<file path="src/rtl/meas_point_fifo.sv">
// meas_point_fifo: Wishbone-readable FIFO of measurement points {ch, delay code, DAC code}.
// Define MEAS_POINT_FIFO_OVF_CNT_EN to add the saturating dropped-point counter at index 2.
module meas_point_fifo #(
  parameter int unsigned DEPTH = 16
) (
  input  logic        wb_clk_i,
  input  logic        wb_rst_i,
  input  logic [31:0] wb_dat_i,
  output logic [31:0] wb_dat_o,
  input  logic [31:0] wb_adr_i,
  input  logic        wb_we_i,
  input  logic [3:0]  wb_sel_i,
  input  logic        wb_cyc_i,
  input  logic        wb_stb_i,
  output logic        wb_ack_o,
  input  logic        point_rdy_i,
  input  logic [15:0] point_v_i,
  input  logic [9:0]  point_t_i,
  input  logic        point_ch_i,
  output logic        fifo_nempty_o
);

  localparam int unsigned AW = (DEPTH > 1) ? $clog2(DEPTH) : 1;
  localparam int unsigned CW = 9;
  localparam int unsigned EW = 27;
  localparam int unsigned IW = 3;
  localparam logic [IW-1:0] IDX_DATA   = IW'(0);
  localparam logic [IW-1:0] IDX_STATUS = IW'(1);
  localparam logic [IW-1:0] IDX_OVF    = IW'(2);

  logic [EW-1:0] mem_q [DEPTH];
  logic [AW-1:0] rd_ptr_q, rd_ptr_d, wr_ptr_q, wr_ptr_d;
  logic [CW-1:0] count_q, count_d;
  logic          ovf_q, ovf_d;
  logic          ack_q, ack_d;
  logic          nempty_q, nempty_d;
  logic [31:0]   dat_q, dat_d;

  logic          req, rd_req, wr_req, empty, full;
  logic          pop, push, drop, stat_wr, flush, ovf_clr;
  logic [IW-1:0] idx;
  logic [EW-1:0] head;
  logic [31:0]   rdata, ovf_rdata;

  logic unused_c;
  assign unused_c = ^{wb_adr_i[31:5], wb_adr_i[1:0], wb_sel_i[3:1], wb_dat_i[31:3], wb_dat_i[1]};

  // Decode: every request is acked one cycle later, so effects happen on the edge that raises ack.
  always_comb begin
    req     = wb_cyc_i & wb_stb_i & ~ack_q;
    rd_req  = req & ~wb_we_i;
    wr_req  = req & wb_we_i;
    idx     = wb_adr_i[4:2];
    empty   = (count_q == CW'(0));
    full    = (count_q == CW'(DEPTH));
    head    = mem_q[rd_ptr_q];
    pop     = rd_req & (idx == IDX_DATA) & ~empty;
    stat_wr = wr_req & (idx == IDX_STATUS) & wb_sel_i[0];
    flush   = stat_wr & wb_dat_i[0];
    ovf_clr = stat_wr & wb_dat_i[2];
    // A same-edge pop frees the slot, so a full FIFO only drops when nothing leaves.
    push    = point_rdy_i & ~flush & (~full | pop);
    drop    = point_rdy_i & ~flush & full & ~pop;
  end

  always_comb begin
    rdata = '0;
    case (idx)
      IDX_DATA:   rdata = empty ? 32'h0 : {head[26], 1'b1, 4'b0, head[25:0]};
      IDX_STATUS: rdata = {7'b0, count_q, 13'b0, ovf_q, full, empty};
      IDX_OVF:    rdata = ovf_rdata;
      default:    rdata = '0;
    endcase
  end

  always_comb begin
    ack_d    = req;
    rd_ptr_d = rd_ptr_q;
    wr_ptr_d = wr_ptr_q;
    count_d  = count_q;
    dat_d    = dat_q;
    ovf_d    = (ovf_q & ~ovf_clr) | drop;
    if (flush) begin
      rd_ptr_d = '0;
      wr_ptr_d = '0;
      count_d  = '0;
    end else begin
      if (pop)  rd_ptr_d = rd_ptr_q + AW'(1);
      if (push) wr_ptr_d = wr_ptr_q + AW'(1);
      if (push && !pop)      count_d = count_q + CW'(1);
      else if (pop && !push) count_d = count_q - CW'(1);
    end
    if (rd_req)      dat_d = rdata;
    else if (wr_req) dat_d = '0;
    nempty_d = (count_d != CW'(0));
  end

  always_ff @(posedge wb_clk_i or posedge wb_rst_i) begin
    if (wb_rst_i) begin
      rd_ptr_q <= '0;
      wr_ptr_q <= '0;
      count_q  <= '0;
      ovf_q    <= 1'b0;
      ack_q    <= 1'b0;
      nempty_q <= 1'b0;
      dat_q    <= '0;
    end else begin
      rd_ptr_q <= rd_ptr_d;
      wr_ptr_q <= wr_ptr_d;
      count_q  <= count_d;
      ovf_q    <= ovf_d;
      ack_q    <= ack_d;
      nempty_q <= nempty_d;
      dat_q    <= dat_d;
    end
  end

  // Storage has no reset; only the pointers define which entries are live.
  always_ff @(posedge wb_clk_i) begin
    if (push) mem_q[wr_ptr_q] <= {point_ch_i, point_t_i, point_v_i};
  end

`ifdef MEAS_POINT_FIFO_OVF_CNT_EN
  logic [15:0] ovf_cnt_q, ovf_cnt_d;

  // Clear is applied first so a drop on the same edge still counts.
  always_comb begin
    ovf_cnt_d = ovf_cnt_q;
    if (wr_req && (idx == IDX_OVF)) ovf_cnt_d = '0;
    if (drop && (ovf_cnt_d != 16'hFFFF)) ovf_cnt_d = ovf_cnt_d + 16'd1;
  end

  always_ff @(posedge wb_clk_i or posedge wb_rst_i) begin
    if (wb_rst_i) ovf_cnt_q <= '0;
    else          ovf_cnt_q <= ovf_cnt_d;
  end

  assign ovf_rdata = {16'h0, ovf_cnt_q};
`else
  assign ovf_rdata = '0;
`endif

  assign wb_dat_o      = dat_q;
  assign wb_ack_o      = ack_q;
  assign fifo_nempty_o = nempty_q;

endmodule

</file>
<file path="config.mk">
export PLATFORM = asap7
export DESIGN_NAME = meas_point_fifo
export DESIGN_NICKNAME = d
export VERILOG_FILES = /design/src/rtl/meas_point_fifo.sv
export SDC_FILE = /design/constraint.sdc
export NUM_CORES = 1
export LEC_CHECK = 0
export BUFFER_PORTS_ARGS = -buffer_cell BUFx2_ASAP7_75t_R
export CORE_MARGIN = 0.75
export CORE_UTILIZATION = 55
export CORNER = BC
export DETAILED_ROUTE_END_ITERATION = 8
export PLACE_DENSITY_LB_ADDON = 0.2
export SYNTH_ARGS = -nofsm -noshare
export SYNTH_HDL_FRONTEND = slang
export SYNTH_SLANG_ARGS = --single-unit
</file>
<file path="constraint.sdc">
# times in ps, capacitances in fF
create_clock -name wb_clk_i -period 275 [get_ports wb_clk_i]
set_input_delay 27.5 -clock wb_clk_i [delete_from_list [all_inputs] [get_ports wb_clk_i]]
set_output_delay 27.5 -clock wb_clk_i [all_outputs]
set_load 0.5 [all_outputs]
</file>
======== Word-level counts from Yosys, hierarchy flattened ========
Memories as Yosys holds them, arrays and structs flattened.
Index checks and enable logic that the tools add are counted.
word-level totals
  register bits after elaboration ......... 52
  bits in writable memories ............... 432
  input port bits ......................... 101
  logic and storage cells ................. 61
  memories kept ........................... 1
memories
  name   words  bits a word  read ports  clocked after Yosys merged registers in  write ports  line  source
  mem_q  16     27           1           0                                        1            31    logic [EW-1:0] mem_q [DEPTH];
operators by class
  add/sub/neg operators ................... 4
  eq/ne operators ......................... 2
  mux-type cells .......................... 13
  bitwise operators ....................... 24
  reductions and logical operators ........ 10
operators by type and width
  kind                   count
  $mux W32               3
  $pmux W32 S2           1
  $mux W9                3
  $mux W4                4
  $and A1 B1 Y1          15
  $add A9 B1 Y9 const B  1
  $eq A9 B5 Y1 const B   1
  $logic_not A9 Y1       1
  $reduce_bool A9 Y1     1
  $sub A9 B1 Y9 const B  1
  $add A4 B1 Y4 const B  2
  $not A1 Y1             7
  $reduce_bool A2 Y1     3
  $eq A3 B1 Y1 const B   1
  $logic_not A3 Y1       1
  $logic_and A1 B1 Y1    2
  $logic_not A1 Y1       2
  $mux W1                2
  $or A1 B1 Y1           2

======== Longest topological paths before layout ========
Gate-level depths: netlist (run 1).
  depth in word-level cells ............... 15
  mapped depth ............................ 11

======== Least setup slack after synthesis (run 1) ========
Ideal clock, no wire load.
  path type ............................... flip-flop to flip-flop
  start ................................... register ack_q, in the netlist wb_ack_o
  end ..................................... memory mem_q[7][4]
  arrival ................................. 275.7 ps
  required time ........................... 267.1 ps
  setup slack ............................. -8.6 ps
  stages on the path, launching flop included .. 12
  buffers on the path ..................... 2
  path through ............................ DFFASRHQNx1 NAND3x2 INVx2 AND4x1 AOI211x1 INVx1 OR4x1 BUFx2 NOR2x2 BUFx2 NOR2x1 AO21x1
between the ends
  longest elaborated chain between the ends .. 11
RTL lines
  item                             line  source
  from (decl)                      35    logic ack_q, ack_d;
  from (signal assigned)           112   ack_q <= ack_d;
  $not A1 Y1 *                     50    req = wb_cyc_i & wb_stb_i & ~ack_q;
  $and A1 B1 Y1 *                  50
  $and A1 B1 Y1                    52    wr_req = req & wb_we_i;
  $and A1 B1 Y1 (2 in a row)       58    stat_wr = wr_req & (idx == IDX_STATUS) & wb_sel_i[0];
  $and A1 B1 Y1                    59    flush = stat_wr & wb_dat_i[0];
  $not A1 Y1                       62    push = point_rdy_i & ~flush & (~full | pop);
  $and A1 B1 Y1                    62
  $and A1 B1 Y1 *                  62
  $mux W1 *                        120   if (push) mem_q[wr_ptr_q] <= {point_ch_i, point_t_i, point_v_i};
  $mux W1 (implied by the code) *  120
  to (decl)                        31
Every way passes the cells marked *; elsewhere a longest branch is shown, timed or not.

======== Worst setup path after layout (run 1) ========
  start ................................... register rd_ptr_q[0]
  end ..................................... register dat_q[10], in the netlist wb_dat_o[10]
between the ends
  longest elaborated chain between the ends .. 4
RTL lines
  item                    line  source
  from (decl)             32    logic [AW-1:0] rd_ptr_q, rd_ptr_d, wr_ptr_q, wr_ptr_d;
  from (signal assigned)  108   rd_ptr_q <= rd_ptr_d;
  $mem_v2 Z16 W27         --
  $mux W32                69    IDX_DATA: rdata = empty ? 32'h0 : {head[26], 1'b1, 4'b0, head[25:0]};
  $pmux W32 S2            68    case (idx)
  $mux W32                93    if (rd_req) dat_d = rdata;
  to (signal assigned)    114   dat_q <= dat_d;
  to (decl)               37    logic [31:0] dat_q, dat_d;
Every way passes these cells.
A chain may end at the register's enable or synchronous reset.

==> summary.txt, run 1 <==
Power and ir drop
  • Pwr Density: 38200 nW/um2
  • Peak supply drop: 8780 uV
  • Leakage power: 211 nW

Yosys
  • Share of the synthesized area in the top cell type: 0.388
  • Async SR Flop Fraction: 0.100
  • Avg Inst Size Synth: 0.125 um2
  • Count leader, synth: NOR2x1
  • Synth warn: 1
  • Cell taking the most area after synthesis: DFFHQNx1
  • Dominant cells by area after synthesis: DFFHQNx1 39%, NOR2x1 13%, AO21x1 12%
  • #FFs+latches synth: 480
  • Post-synth top flop: DFFHQNx1
  • Synth Cell Area: 325 um2
  • Most frequent cells after synthesis: 465 x NOR2x1, 447 x AO21x1, 432 x DFFHQNx1, 271 x INVx1, 214 x BUFx2
  • Cells after Synth: 2600
  • Seq/Total Area, Yosys: 0.444
  • Synth unique cells: 37

Clocking
  • Clk slew on worst S/H paths: 15 ps
  • Max Buffers Root-to-Sink: 3
  • CTS sink count: 480
  • CTS Buf Count: 25
  • Root Driver: BUFx8
  • Clk Latency, worst-skew pair: 74 ps
  • CTS tree: built
  • H-tree levels: 1

Critical path
  • CP max stage delay: 54 ps
  • Critical path depth: 7
  • Crit end category: flip-flop
  • Register-to-Register Path Depth: 7
  • FF-to-FF setup slack: -0.4 ps
  • Max FO, Critical Path: 88
  • Worst path top cell family by delay: simple AND/OR/NAND/NOR gates
  • Worst EP required: 329 ps
  • Critical Path Slowest Stage Cell: DFFASRHQNx1
  • Crit path from: rd_ptr_q[0]$_DFFE_PP0P_
  • R2R Path End: wb_dat_o[10]$_DFFE_PP0P_
  • Buf+Inv Stages, Crit Path: 1
  • Crit path arrival time: 329 ps
  • CP Class: flip-flop to flip-flop
  • Crit path launch type: flip-flop
  • Worst setup endpoint: wb_dat_o[10]$_DFFE_PP0P_
  • Critical-path cell list: BUFx6f, NAND2x1, OA211x2, OR3x1, AND3x1, NOR2x1, OAI22x1
  • Worst R2R Start: rd_ptr_q[0]$_DFFE_PP0P_

Worst hold path
  • Min-delay worst type: input pin to flip-flop

Die
  • Core area: 583 um2
  • Die height: 25.8 um
  • I/O pin count: 135
  • Row Count: 89
  • Die Area: 666 um2
  • Die width: 25.8 um
  • Starting Density: 0.557

Placement
  • Post-DP HPWL: 4310 um
  • PortBufs: 68
  • Area after DPL: 334 um2
  • Pre-CTS setup slack: 6.88 ps
  • RD Place Congestion: 0.552

Detailed routing
  • Vias post-DR: 22.0k
  • Wire per inst: 2.30 um
  • DRC: 0
  • Vias per cell: 7.55
  • Drt pass-1 iters: 4
  • Final wirelength: 6720 um
  • 1st-iter DRT viols: 540
  • Antenna Nets Post-Route: 0

Timing
  • Slew Limit Headroom: 0.370
  • Final setup margin: -0.386 ps
  • Period utilisation layout: 1.00
  • Setup violators final: 1
  • Tmin final: 275 ps
  • Worst slew pin tran: 202 ps
  • RSZ-0062 raised after global routing: yes
  • Highest Clock Rate: 3.63 GHz
  • Final Hold Vio Count: 0
  • Fin. max-slew vios: 0
  • Fin Clk Skew: 9.52 ps

Layout
  • Fin nets: 2828
  • Multi-input combinational cell area: 153 um2
  • Final Cell Area: 351 um2
  • Fillers: 3081
  • FF+latch area: 144 um2
  • Syn-to-layout area delta: 7.94%
  • Antenna fix cells: 0
  • Share of cells above drive strength 1: 0.219

Outcome
  • Failing checks: negative setup slack
  • Outcome: complete, but fails checks

GRT
  • Pin count of the biggest net entering global routing: 89
  • Total gr overflow: 0
  • First-pass GRT wire length: 10400 um
  • Vias in the first global route: 19.7k
  • Tot GR Track Use: 0.119

Flow run
  • Max-cap violations: 0
power by group:
| part | total (mW) | switching, mW | internal, mW | leakage, nW |
|---|---|---|---|---|
| clock | 1.91 | 0.915 | 0.993 | 9.80 |
| sequential | 6.03 | 1.05 | 4.98 | 70.8 |
| combinational | 5.46 | 2.42 | 3.04 | 131 |
| total | 13.4 | 4.38 | 9.02 | 211 |
per-layer routing:
layer	vias up	GRT usage	wire, um
M2	12086	0.310	2770
M7	-	0	0
M5	0	0.0147	89
M1	8715	-	-
M4	78	0.0232	733
M3	1168	0.234	3130
M6	0	0	0
per-stage QoR:
stage / power [mW] / setup TNS [ps] / cells / hold WS (ps) / util
floorplan: 10.9 / -63.7 / 2650 / 31.1 / -
global placement: 11.4 / 0 / 2793 / 38.4 / 0.574
detailed placement: 11.5 / 0 / 2793 / 38.9 / 0.574
CTS: 13.4 / 0 / 2917 / 0.622 / 0.601
global route: 13.8 / -1.51 / 2922 / 0.612 / 0.602
finish: 13.4 / -0.386 / 2922 / 2.29 / 0.602
area by class of cell:
cell class	count	share of cell area
Multi-Input combinational cell	1624	0.436
Sequential cell	480	0.411
Timing Repair Buffer	272	0.0688
Inverter	272	0.0341
Clock buffer	38	0.0277
Tap cell	178	0.0148
Tie cell	52	0.00649
Clock inverter	6	0.00121
kinds of logic (layout without fill, tap and decap cells):
logic type,count (synthesis),after routing,share of synthesized area
XOR/XNOR,11,11,0.00548
flip-flops,480,480,0.444
other,2,52,0.000269
AND/OR/NAND/NOR,911,911,0.248
AO/OA/AOI/OAI,702,702,0.216
buffers and inverters,494,588,0.0869
cells in the final DEF (no fill, tap or decap), types with 4 or more instances in the layout:
cell	Yosys	layout
AND3x2	0	6
OR4x1	5	5
OAI22x1	15	15
AND2x2	23	23
AO32x1	4	4
BUFx3	7	81
DFFHQNx1	432	432
OA211x2	212	212
BUFx16f	0	22
BUFx4f	1	4
BUFx2	214	154
NAND2x1	213	213
INVx1	271	269
XNOR2x2	9	9
OA21x2	4	4
AO21x1	447	447
OR3x1	110	110
OA222x2	10	10
INVx2	1	4
BUFx6f	0	42
NOR2x1	465	465
AOI21x1	4	4
DFFASRHQNx1	48	48
AND4x1	7	5
AND3x1	69	63
TIELOx1	1	4
INVx3	0	5
TIEHIx1	1	48
OR2x2	9	9
worst register-to-register path, stage by stage (launching register included):
cell and delay [ps]:
DFFASRHQNx1 54, BUFx6f 29, NAND2x1 93, OA211x2 24, OR3x1 16, AND3x1 21
NOR2x1 10, OAI22x1 11
state kept, by name, indices dropped and copies added (netlist names):
name / count
mem_q: 432
wb_dat_o: 28
count_q: 9
rd_ptr_q: 4
wr_ptr_q: 4
fifo_nempty_o: 1
ovf_q: 1
wb_ack_o: 1
worst min-delay path by stage:
stage	slack [ps]	endpoint	cells past startpoint	from
after CTS	0.6	mem_q[2][1]$_DFFE_PP_	4	point_v_i[1]
after floorplan	31	mem_q[14][23]$_DFFE_PP_	1	point_t_i[7]
final	2	mem_q[3][12]$_DFFE_PP_	3	point_v_i[12]
after detailed placement	39	wb_dat_o[30]$_DFFE_PP0P_	1	wb_dat_o[30]$_DFFE_PP0P_
after global placement	38	wb_dat_o[30]$_DFFE_PP0P_	1	wb_dat_o[30]$_DFFE_PP0P_
after global routing	0.6	mem_q[13][12]$_DFFE_PP_	3	point_v_i[12]
repair_timing:
action                                 4_1_cts  5_1_grt
hold buffers                                80        0
endpoints found under the hold margin      482        0
resized for setup                            0        1
setup buffers                                0        5
setup endpoints to repair                    0        8
Note: power is estimated with default switching activity, not from simulation.
==> inputs of run 2 (changes only) <==
--- a/config.mk
+++ b/config.mk
@@ -7,10 +7,11 @@
 export LEC_CHECK = 0
 export BUFFER_PORTS_ARGS = -buffer_cell BUFx2_ASAP7_75t_R
 export CORE_MARGIN = 0.75
-export CORE_UTILIZATION = 55
+export CORE_UTILIZATION = 60
 export CORNER = BC
 export DETAILED_ROUTE_END_ITERATION = 8
 export PLACE_DENSITY_LB_ADDON = 0.2
+export SETUP_SLACK_MARGIN = 5.0
 export SYNTH_ARGS = -nofsm -noshare
 export SYNTH_HDL_FRONTEND = slang
 export SYNTH_SLANG_ARGS = --single-unit
==> constraint.sdc (replaced) <==
# times in ps, capacitances in fF
create_clock -name wb_clk_i -period 260 [get_ports wb_clk_i]
set_input_delay 26 -clock wb_clk_i [delete_from_list [all_inputs] [get_ports wb_clk_i]]
set_output_delay 26 -clock wb_clk_i [all_outputs]
set_load 0.5 [all_outputs]
==> run 2 against run 1 <==
The flow still finishes with violations (negative setup slack). Final cell count up 0.55%. Power rose by 8.3%. Final area is 2.8% higher. Largest cell class unchanged.
==> summary.txt, run 2 (synthesized netlist as in run 1, its figures left out) <==
Flow run
  • Max-cap violations: 0 (unchanged)

Critical path
  • Crit path launch type: flip-flop (unchanged)
  • Crit path top cell by count: OR5x1
  • Worst R2R Start: wb_ack_o$_DFF_PP0_ (was rd_ptr_q[0]$_DFFE_PP0P_)
  • Register-to-Register Path Depth: 9 (was 7)
  • Crit end category: flip-flop (unchanged)
  • CP Class: flip-flop to flip-flop (unchanged)
  • Critical-path cell list: NAND3x2, OR2x2, AOI211x1, BUFx6f, AO32x1, XNOR2x1, AND2x2, OR5x1, OR5x1 (was BUFx6f, NAND2x1, OA211x2, OR3x1, AND3x1, NOR2x1, OAI22x1)
  • CP max stage delay: 51 ps (was 54 ps)
  • Critical Path Slowest Stage Cell: DFFASRHQNx1 (unchanged)
  • Crit path arrival time: 330 ps (was 329 ps)
  • Max FO, Critical Path: 11 (was 88)
  • FF-to-FF setup slack: -6 ps (was -0.4 ps)
  • Worst EP required: 323 ps (was 329 ps)
  • R2R Path End: fifo_nempty_o$_DFF_PP0_ (was wb_dat_o[10]$_DFFE_PP0P_)

Layout
  • Fin util: 0.676 (was 0.602)
  • Most frequent cells in the layout: 452 x NOR2x1, 447 x AO21x1, 432 x DFFHQNx1 (was 465 x NOR2x1, 447 x AO21x1, 432 x DFFHQNx1)
  • Most flop-heavy register: mem_q (unchanged)
  • Syn-to-layout area delta: 11.0% (was 7.94%)
  • Fin nets: 2851 (was 2828)
  • Multi-input combinational cell area: 155 um2 (was 153 um2)
  • Max reg flops: 432 (unchanged)
  • Share of cells above drive strength 1: 0.236 (was 0.219)
  • Fillers: 2712 (was 3081)
  • Antenna fix cells: 0 (unchanged)
  • FF+latch area: 144 um2 (unchanged)
  • Commonest non-fill, non-tap cell in the layout: NOR2x1 (unchanged)

Timing
  • Fin Clk Skew: 9.04 ps (was 9.52 ps)
  • Hold_ws: 1.82 ps (was 2.29 ps)
  • Setup violators final: 13 (was 1)
  • Fin. max-slew vios: 0 (unchanged)
  • Tmin final: 266 ps (was 275 ps)
  • Worst slew pin tran: 125 ps (was 202 ps)
  • Final setup margin: -6.41 ps (was -0.386 ps)
  • Final Hold Vio Count: 0 (unchanged)
  • RSZ-0062 raised after global routing: yes (unchanged)
  • Highest Clock Rate: 3.75 GHz (was 3.63 GHz)
  • Period utilisation layout: 1.02 (was 1.00)
  • Slew Limit Headroom: 0.609 (was 0.370)

GRT
  • Total gr overflow: 0 (unchanged)
  • Pin count of the biggest net entering global routing: 93 (was 89)
  • Tot GR Track Use: 0.126 (was 0.119)
  • First-pass GRT wire length: 10100 um (was 10400 um)
  • Vias in the first global route: 19.6k (was 19.7k)

Outcome
  • Failing checks: negative setup slack (unchanged)
  • Outcome: complete, but fails checks (unchanged)

Clocking
  • H-tree levels: 1 (unchanged)
  • Clk slew on worst S/H paths: 16 ps (was 15 ps)
  • Clk Latency, worst-skew pair: 74 ps (about the same)
  • Max Buffers Root-to-Sink: 3 (unchanged)
  • CTS sink count: 480 (unchanged)
  • CTS Buf Count: 24 (was 25)
  • CTS tree: built (unchanged)
  • Root Driver: BUFx8 (unchanged)

Power and ir drop
  • Clk pwr share: 0.143 (was 0.142)
  • Internal power: 9.76 mW (was 9.02 mW)
  • Sequential power share: 0.441 (was 0.450)
  • Sw Ratio: 0.327 (about the same)
  • Peak supply drop: 10300 uV (was 8780 uV)
  • Leakage power: 225 nW (was 211 nW)
  • Pwr Density: 40300 nW/um2 (was 38200 nW/um2)
  • Combinational share of power: 0.416 (was 0.407)
  • NetSw: 4.75 mW (was 4.38 mW)

Die
  • Die Area: 613 um2 (was 666 um2)
  • Starting Density: 0.610 (was 0.557)
  • Row Count: 85 (was 89)
  • I/O pin count: 135 (unchanged)
  • Core area: 533 um2 (was 583 um2)
  • Die width: 24.8 um (was 25.8 um)
  • Die height: 24.8 um (was 25.8 um)

Detailed routing
  • Drt pass-1 iters: 5 (was 4)
  • 1st-iter DRT viols: 584 (was 540)
  • Vias post-DR: 22.5k (was 22.0k)
  • Vias per cell: 7.65 (was 7.55)
  • Wire per inst: 2.32 um (was 2.30 um)
  • DRC: 0 (unchanged)
  • Antenna Nets Post-Route: 0 (unchanged)
  • Final wirelength: 6830 um (was 6720 um)

Worst hold path
  • Min-delay worst type: input pin to async pin (was input pin to flip-flop)

Placement
  • Post-DP HPWL: 4130 um (was 4310 um)
  • RD Place Congestion: 0.555 (was 0.552)
  • PortBufs: 68 (unchanged)
run 2: changes by cell type in the layout (fill, tap and decap cells not counted), moves of 5 or more:
cell,previous run,this run
NAND2x2,0,13
BUFx3,81,73
NAND2x1,213,200
NOR2x1,465,452
BUFx4f,4,13
BUFx12f,0,12
BUFx6f,42,50
INVx3,5,10
AND3x4,0,6
NOR2x2,2,15
BUFx2,154,136
run 2: power groups by stage:
| stage | Sequential, mW | Combinational (mW) | Clock [mW] |
|---|---|---|---|
| after floorplan | 6.38 | 5.18 | 0 |
| after global placement | 6.44 | 5.64 | 0 |
| after detailed placement | 6.47 | 5.71 | 0 |
| after CTS | 6.38 | 5.76 | 2.08 |
| after global routing | 6.48 | 6.31 | 2.15 |
| final | 6.40 | 6.04 | 2.07 |
run 2: metrics by stage:
stage | cell area [um2] | setup slack (ps) | power [mW] | instances | TNS [ps]
2_1_floorplan | 330 | -2.10 | 11.6 | 2650 | -98.1
3_5_place_dp | 335 | -2.75 | 12.2 | 2784 | -2.75
4_1_cts | 351 | -3.03 | 14.2 | 2896 | -3.03
3_3_place_gp | 335 | -0.0564 | 12.1 | 2784 | -0.0564
5_1_grt | 360 | -11.0 | 14.9 | 2938 | -228
6_report | 360 | -6.41 | 14.5 | 2938 | -18.6
run 2: metal layers:
| layer | GRT usage | wire length [um] | vias to the layer above |
|---|---|---|---|
| M2 | 0.332 | 2700 | 12195 |
| M4 | 0.0194 | 847 | 75 |
| M3 | 0.248 | 3200 | 1429 |
| M1 | - | - | 8763 |
| M6 | 0 | 0 | 0 |
| M7 | 0 | 0 | - |
| M5 | 0.0140 | 80 | 2 |
run 2: cell type report:
cell class                      instances  area share
Clock buffer                           35      0.0273
Tap cell                              170      0.0138
Clock inverter                          9     0.00182
Sequential cell                       480       0.400
Multi-Input combinational cell       1624       0.431
Timing Repair Buffer                  296      0.0870
Tie cell                               52     0.00631
Inverter                              272      0.0331
run 2: repair_timing:
action,4_1_cts,5_1_grt
setup endpoints to repair,65,377
gates cloned,0,18
setup buffers,2,24
pin swaps,2,13
endpoints found under the hold margin,482,0
resized for setup,2,92
hold buffers,66,0
run 2: worst max path at each step:
stage / startpoint / cells after the start / to / slack [ps]
floorplan: count_q[5]$_DFF_PP0_ / 10 / fifo_nempty_o$_DFF_PP0_ / -2
global placement: wb_adr_i[2] / 10 / fifo_nempty_o$_DFF_PP0_ / -0.06
detailed placement: wb_adr_i[2] / 10 / fifo_nempty_o$_DFF_PP0_ / -3
CTS: wb_ack_o$_DFF_PP0_ / 10 / fifo_nempty_o$_DFF_PP0_ / -3
global route: wb_ack_o$_DFF_PP0_ / 9 / fifo_nempty_o$_DFF_PP0_ / -11
finish: wb_ack_o$_DFF_PP0_ / 9 / fifo_nempty_o$_DFF_PP0_ / -6
run 2: critical path: cells and delay by family (launching register included):
kind	cells	cell delay (ps)
XOR/XNOR	1	16
flip-flops	1	51
AO/OA/AOI/OAI	2	46
buffers and inverters	1	22
AND/OR/NAND/NOR	5	118
==> inputs of run 3 (changes only) <==
--- a/config.mk
+++ b/config.mk
@@ -9,8 +9,10 @@
 export CORE_MARGIN = 0.75
 export CORE_UTILIZATION = 60
 export CORNER = BC
+export CTS_BUF_LIST = BUFx8_ASAP7_75t_R
 export DETAILED_ROUTE_END_ITERATION = 8
 export PLACE_DENSITY_LB_ADDON = 0.2
+export RECOVER_POWER = 50
 export SETUP_SLACK_MARGIN = 5.0
 export SYNTH_ARGS = -nofsm -noshare
 export SYNTH_HDL_FRONTEND = slang
==> run 3 against run 2 <==
Final cell count up 1.3%. Flip-flop and latch count unchanged. Maximum frequency decreased by 5.2%. Sequential share of layout area is 0.36 points lower. Die area is the same. The flow still finishes with violations (negative setup slack). Via count is 1.3% higher. Final area is 0.90% higher.
==> summary.txt, run 3 (synthesized netlist as in run 1, its figures left out) <==
Layout
  • Final Cell Area: 364 um2 (was 360 um2)
  • Fin nets: 2867 (was 2851)
  • Commonest non-fill, non-tap cell in the layout: NOR2x1 (unchanged)
  • Fin util: 0.682 (was 0.676)
  • Syn-to-layout area delta: 12.0% (was 11.0%)
  • Share of cells above drive strength 1: 0.239 (was 0.236)
  • Most flop-heavy register: mem_q (unchanged)
  • Most frequent cells in the layout: 448 x NOR2x1, 447 x AO21x1, 432 x DFFHQNx1 (was 452 x NOR2x1, 447 x AO21x1, 432 x DFFHQNx1)
  • Max reg flops: 432 (unchanged)
  • Antenna fix cells: 0 (unchanged)

GRT
  • Tot GR Track Use: 0.128 (was 0.126)
  • Total gr overflow: 0 (unchanged)
  • First-pass GRT wire length: 10200 um (was 10100 um)
  • Pin count of the biggest net entering global routing: 93 (unchanged)
  • Vias in the first global route: 19.7k (was 19.6k)

Detailed routing
  • Wire per inst: 2.35 um (was 2.32 um)
  • Vias post-DR: 22.7k (was 22.5k)
  • Final wirelength: 7000 um (was 6830 um)
  • Antenna Nets Post-Route: 0 (unchanged)
  • Drt pass-1 iters: 4 (was 5)
  • 1st-iter DRT viols: 584 (unchanged)
  • DRC: 0 (unchanged)
  • Vias per cell: 7.64 (was 7.65)

Die
  • Row Count: 85 (unchanged)
  • Die height: 24.8 um (unchanged)
  • I/O pin count: 135 (unchanged)
  • Starting Density: 0.610 (unchanged)
  • Die Area: 613 um2 (unchanged)
  • Core area: 533 um2 (unchanged)
  • Die width: 24.8 um (unchanged)

Clocking
  • Clk Latency, worst-skew pair: 69 ps (was 74 ps)
  • CTS Buf Count: 54 (was 24)
  • CTS tree: built (unchanged)
  • Max Buffers Root-to-Sink: 3 (unchanged)
  • CTS sink count: 480 (unchanged)
  • Clk slew on worst S/H paths: 12 ps (was 16 ps)
  • H-tree levels: 2 (was 1)
  • Root Driver: BUFx8 (unchanged)

Worst hold path
  • Min-delay worst type: input pin to flip-flop (was input pin to async pin)
  • Hold depth: 3
  • Endpoint, Worst Hold: mem_q[9][18]$_DFFE_PP_
  • Hold Path Origin: point_t_i[2]

Power and ir drop
  • Pwr Density: 40500 nW/um2 (was 40300 nW/um2)
  • Leakage power: 227 nW (was 225 nW)
  • Peak supply drop: 9380 uV (was 10300 uV)

Flow run
  • Max-cap violations: 0 (unchanged)

Outcome
  • Outcome: complete, but fails checks (unchanged)
  • Failing checks: negative setup slack (unchanged)

Timing
  • Worst slew pin tran: 156 ps (was 125 ps)
  • Fin. max-slew vios: 0 (unchanged)
  • Tmin final: 281 ps (was 266 ps)
  • Period utilisation layout: 1.08 (was 1.02)
  • Slew Limit Headroom: 0.513 (was 0.609)
  • Hold_ws: 2.95 ps (was 1.82 ps)
  • Total negative slack: -417 ps (was -18.6 ps)
  • Final Hold Vio Count: 0 (unchanged)
  • Final setup margin: -20.9 ps (was -6.41 ps)
  • RSZ-0062 raised after global routing: yes (unchanged)
  • Fin Clk Skew: 5.29 ps (was 9.04 ps)
  • Setup violators final: 139 (was 13)
  • Highest Clock Rate: 3.56 GHz (was 3.75 GHz)

Placement
  • Pre-CTS setup slack: -2.75 ps (unchanged)
  • Post-DP HPWL: 4130 um (unchanged)
  • PortBufs: 68 (unchanged)
  • Area after DPL: 335 um2 (unchanged)
  • RD Place Congestion: 0.555 (unchanged)

Critical path
  • Crit path arrival time: 338 ps (was 330 ps)
  • Register-to-Register Path Depth: 6 (was 9)
  • Max FO, Critical Path: 92 (was 11)
  • R2R Path End: wb_dat_o[5]$_DFFE_PP0P_ (was fifo_nempty_o$_DFF_PP0_)
  • Critical Path Slowest Stage Cell: OA211x2 (was DFFASRHQNx1)
  • Crit end category: flip-flop (unchanged)
  • Worst R2R Start: rd_ptr_q[1]$_DFFE_PP0P_ (was wb_ack_o$_DFF_PP0_)
  • Critical-path cell list: BUFx24, OA211x2, OR3x1, AND3x1, NOR2x1, OAI22x1 (was NAND3x2, OR2x2, AOI211x1, BUFx6f, AO32x1, XNOR2x1, AND2x2, OR5x1, OR5x1)
  • Crit path launch type: flip-flop (unchanged)
  • CP max stage delay: 66 ps (was 51 ps)
  • FF-to-FF setup slack: -21 ps (was -6 ps)
  • Buf+Inv Stages, Crit Path: 1 (unchanged)
  • CP Class: flip-flop to flip-flop (unchanged)
  • Worst path top cell family by delay: compound AO/OA/AOI/OAI gates (was simple AND/OR/NAND/NOR gates)
  • Worst EP required: 318 ps (was 323 ps)
[run 3: cell types whose count changed in the layout (fill, tap and decap cells not counted), moves of 3 or more]
cell / change
BUFx10: -3
BUFx12: -4
BUFx12f: +8
BUFx16f: -22
BUFx2: -18
BUFx5: -3
BUFx8: +66
INVx1: +27
INVx3: -9
NOR2x1: -4
NOR2x2: +4
[run 3: stage by stage]
step / cells / power, mW
2_1_floorplan: 2650 / 11.6
3_3_place_gp: 2784 / 12.1
3_5_place_dp: 2784 / 12.2
4_1_cts: 2925 / 14.4
5_1_grt: 2977 / 15.2
6_report: 2977 / 14.7
[run 3: worst reg2reg max path, stage delays in order, from the launching register on]
cell and delay (ps):
DFFASRHQNx1 58, BUFx24 33, OA211x2 114, OR3x1 22, AND3x1 16, NOR2x1 17, OAI22x1 12
[run 3: per-layer routing]
layer | up-vias | routed length, um | share of wire | global-route usage
M7 | - | 0 | 0 | 0
M6 | 0 | 0 | 0 | 0
M5 | 0 | 119 | 0.017 | 0.0193
M4 | 120 | 904 | 0.13 | 0.0293
M3 | 1468 | 3270 | 0.47 | 0.245
M2 | 12343 | 2710 | 0.39 | 0.330
M1 | 8817 | - | - | -
[run 3: report_power, final]
| part | internal, mW | switching (mW) | leakage, nW |
|---|---|---|---|
| Clock | 1.22 | 0.993 | 11.1 |
| Combinational | 3.43 | 2.66 | 145 |
| Sequential | 5.28 | 1.14 | 70.8 |
| Total | 9.93 | 4.78 | 227 |
[run 3: worst max path at each step]
stage / startpoint / depth (start not counted) / end
2_1_floorplan: count_q[5]$_DFF_PP0_ / 10 / fifo_nempty_o$_DFF_PP0_
3_3_place_gp: wb_adr_i[2] / 10 / fifo_nempty_o$_DFF_PP0_
3_5_place_dp: wb_adr_i[2] / 10 / fifo_nempty_o$_DFF_PP0_
4_1_cts: count_q[0]$_DFF_PP0_ / 9 / fifo_nempty_o$_DFF_PP0_
5_1_grt: rd_ptr_q[1]$_DFFE_PP0P_ / 6 / wb_dat_o[3]$_DFFE_PP0P_
6_report: rd_ptr_q[1]$_DFFE_PP0P_ / 6 / wb_dat_o[5]$_DFFE_PP0P_
[run 3: area by class of cell]
class / count / area, um2
clock buffers: 69 / 12.1
multi-input cells: 1624 / 155
well taps: 170 / 4.96
flip-flops and latches: 480 / 144
fillers: 2700 / 169
tie cells: 52 / 2.27
clock inverters: 28 / 1.53
repair buffers: 282 / 31.3
inverters: 272 / 11.9
[run 3: timing repair]
action | CTS | global route
gates resized for setup | 1 | 117
pin swaps | 1 | 21
hold endpoints to repair | 481 | 6
setup buffers | 2 | 28
setup endpoints to repair | 61 | 327
cloned | 0 | 20
hold buffers | 42 | 5
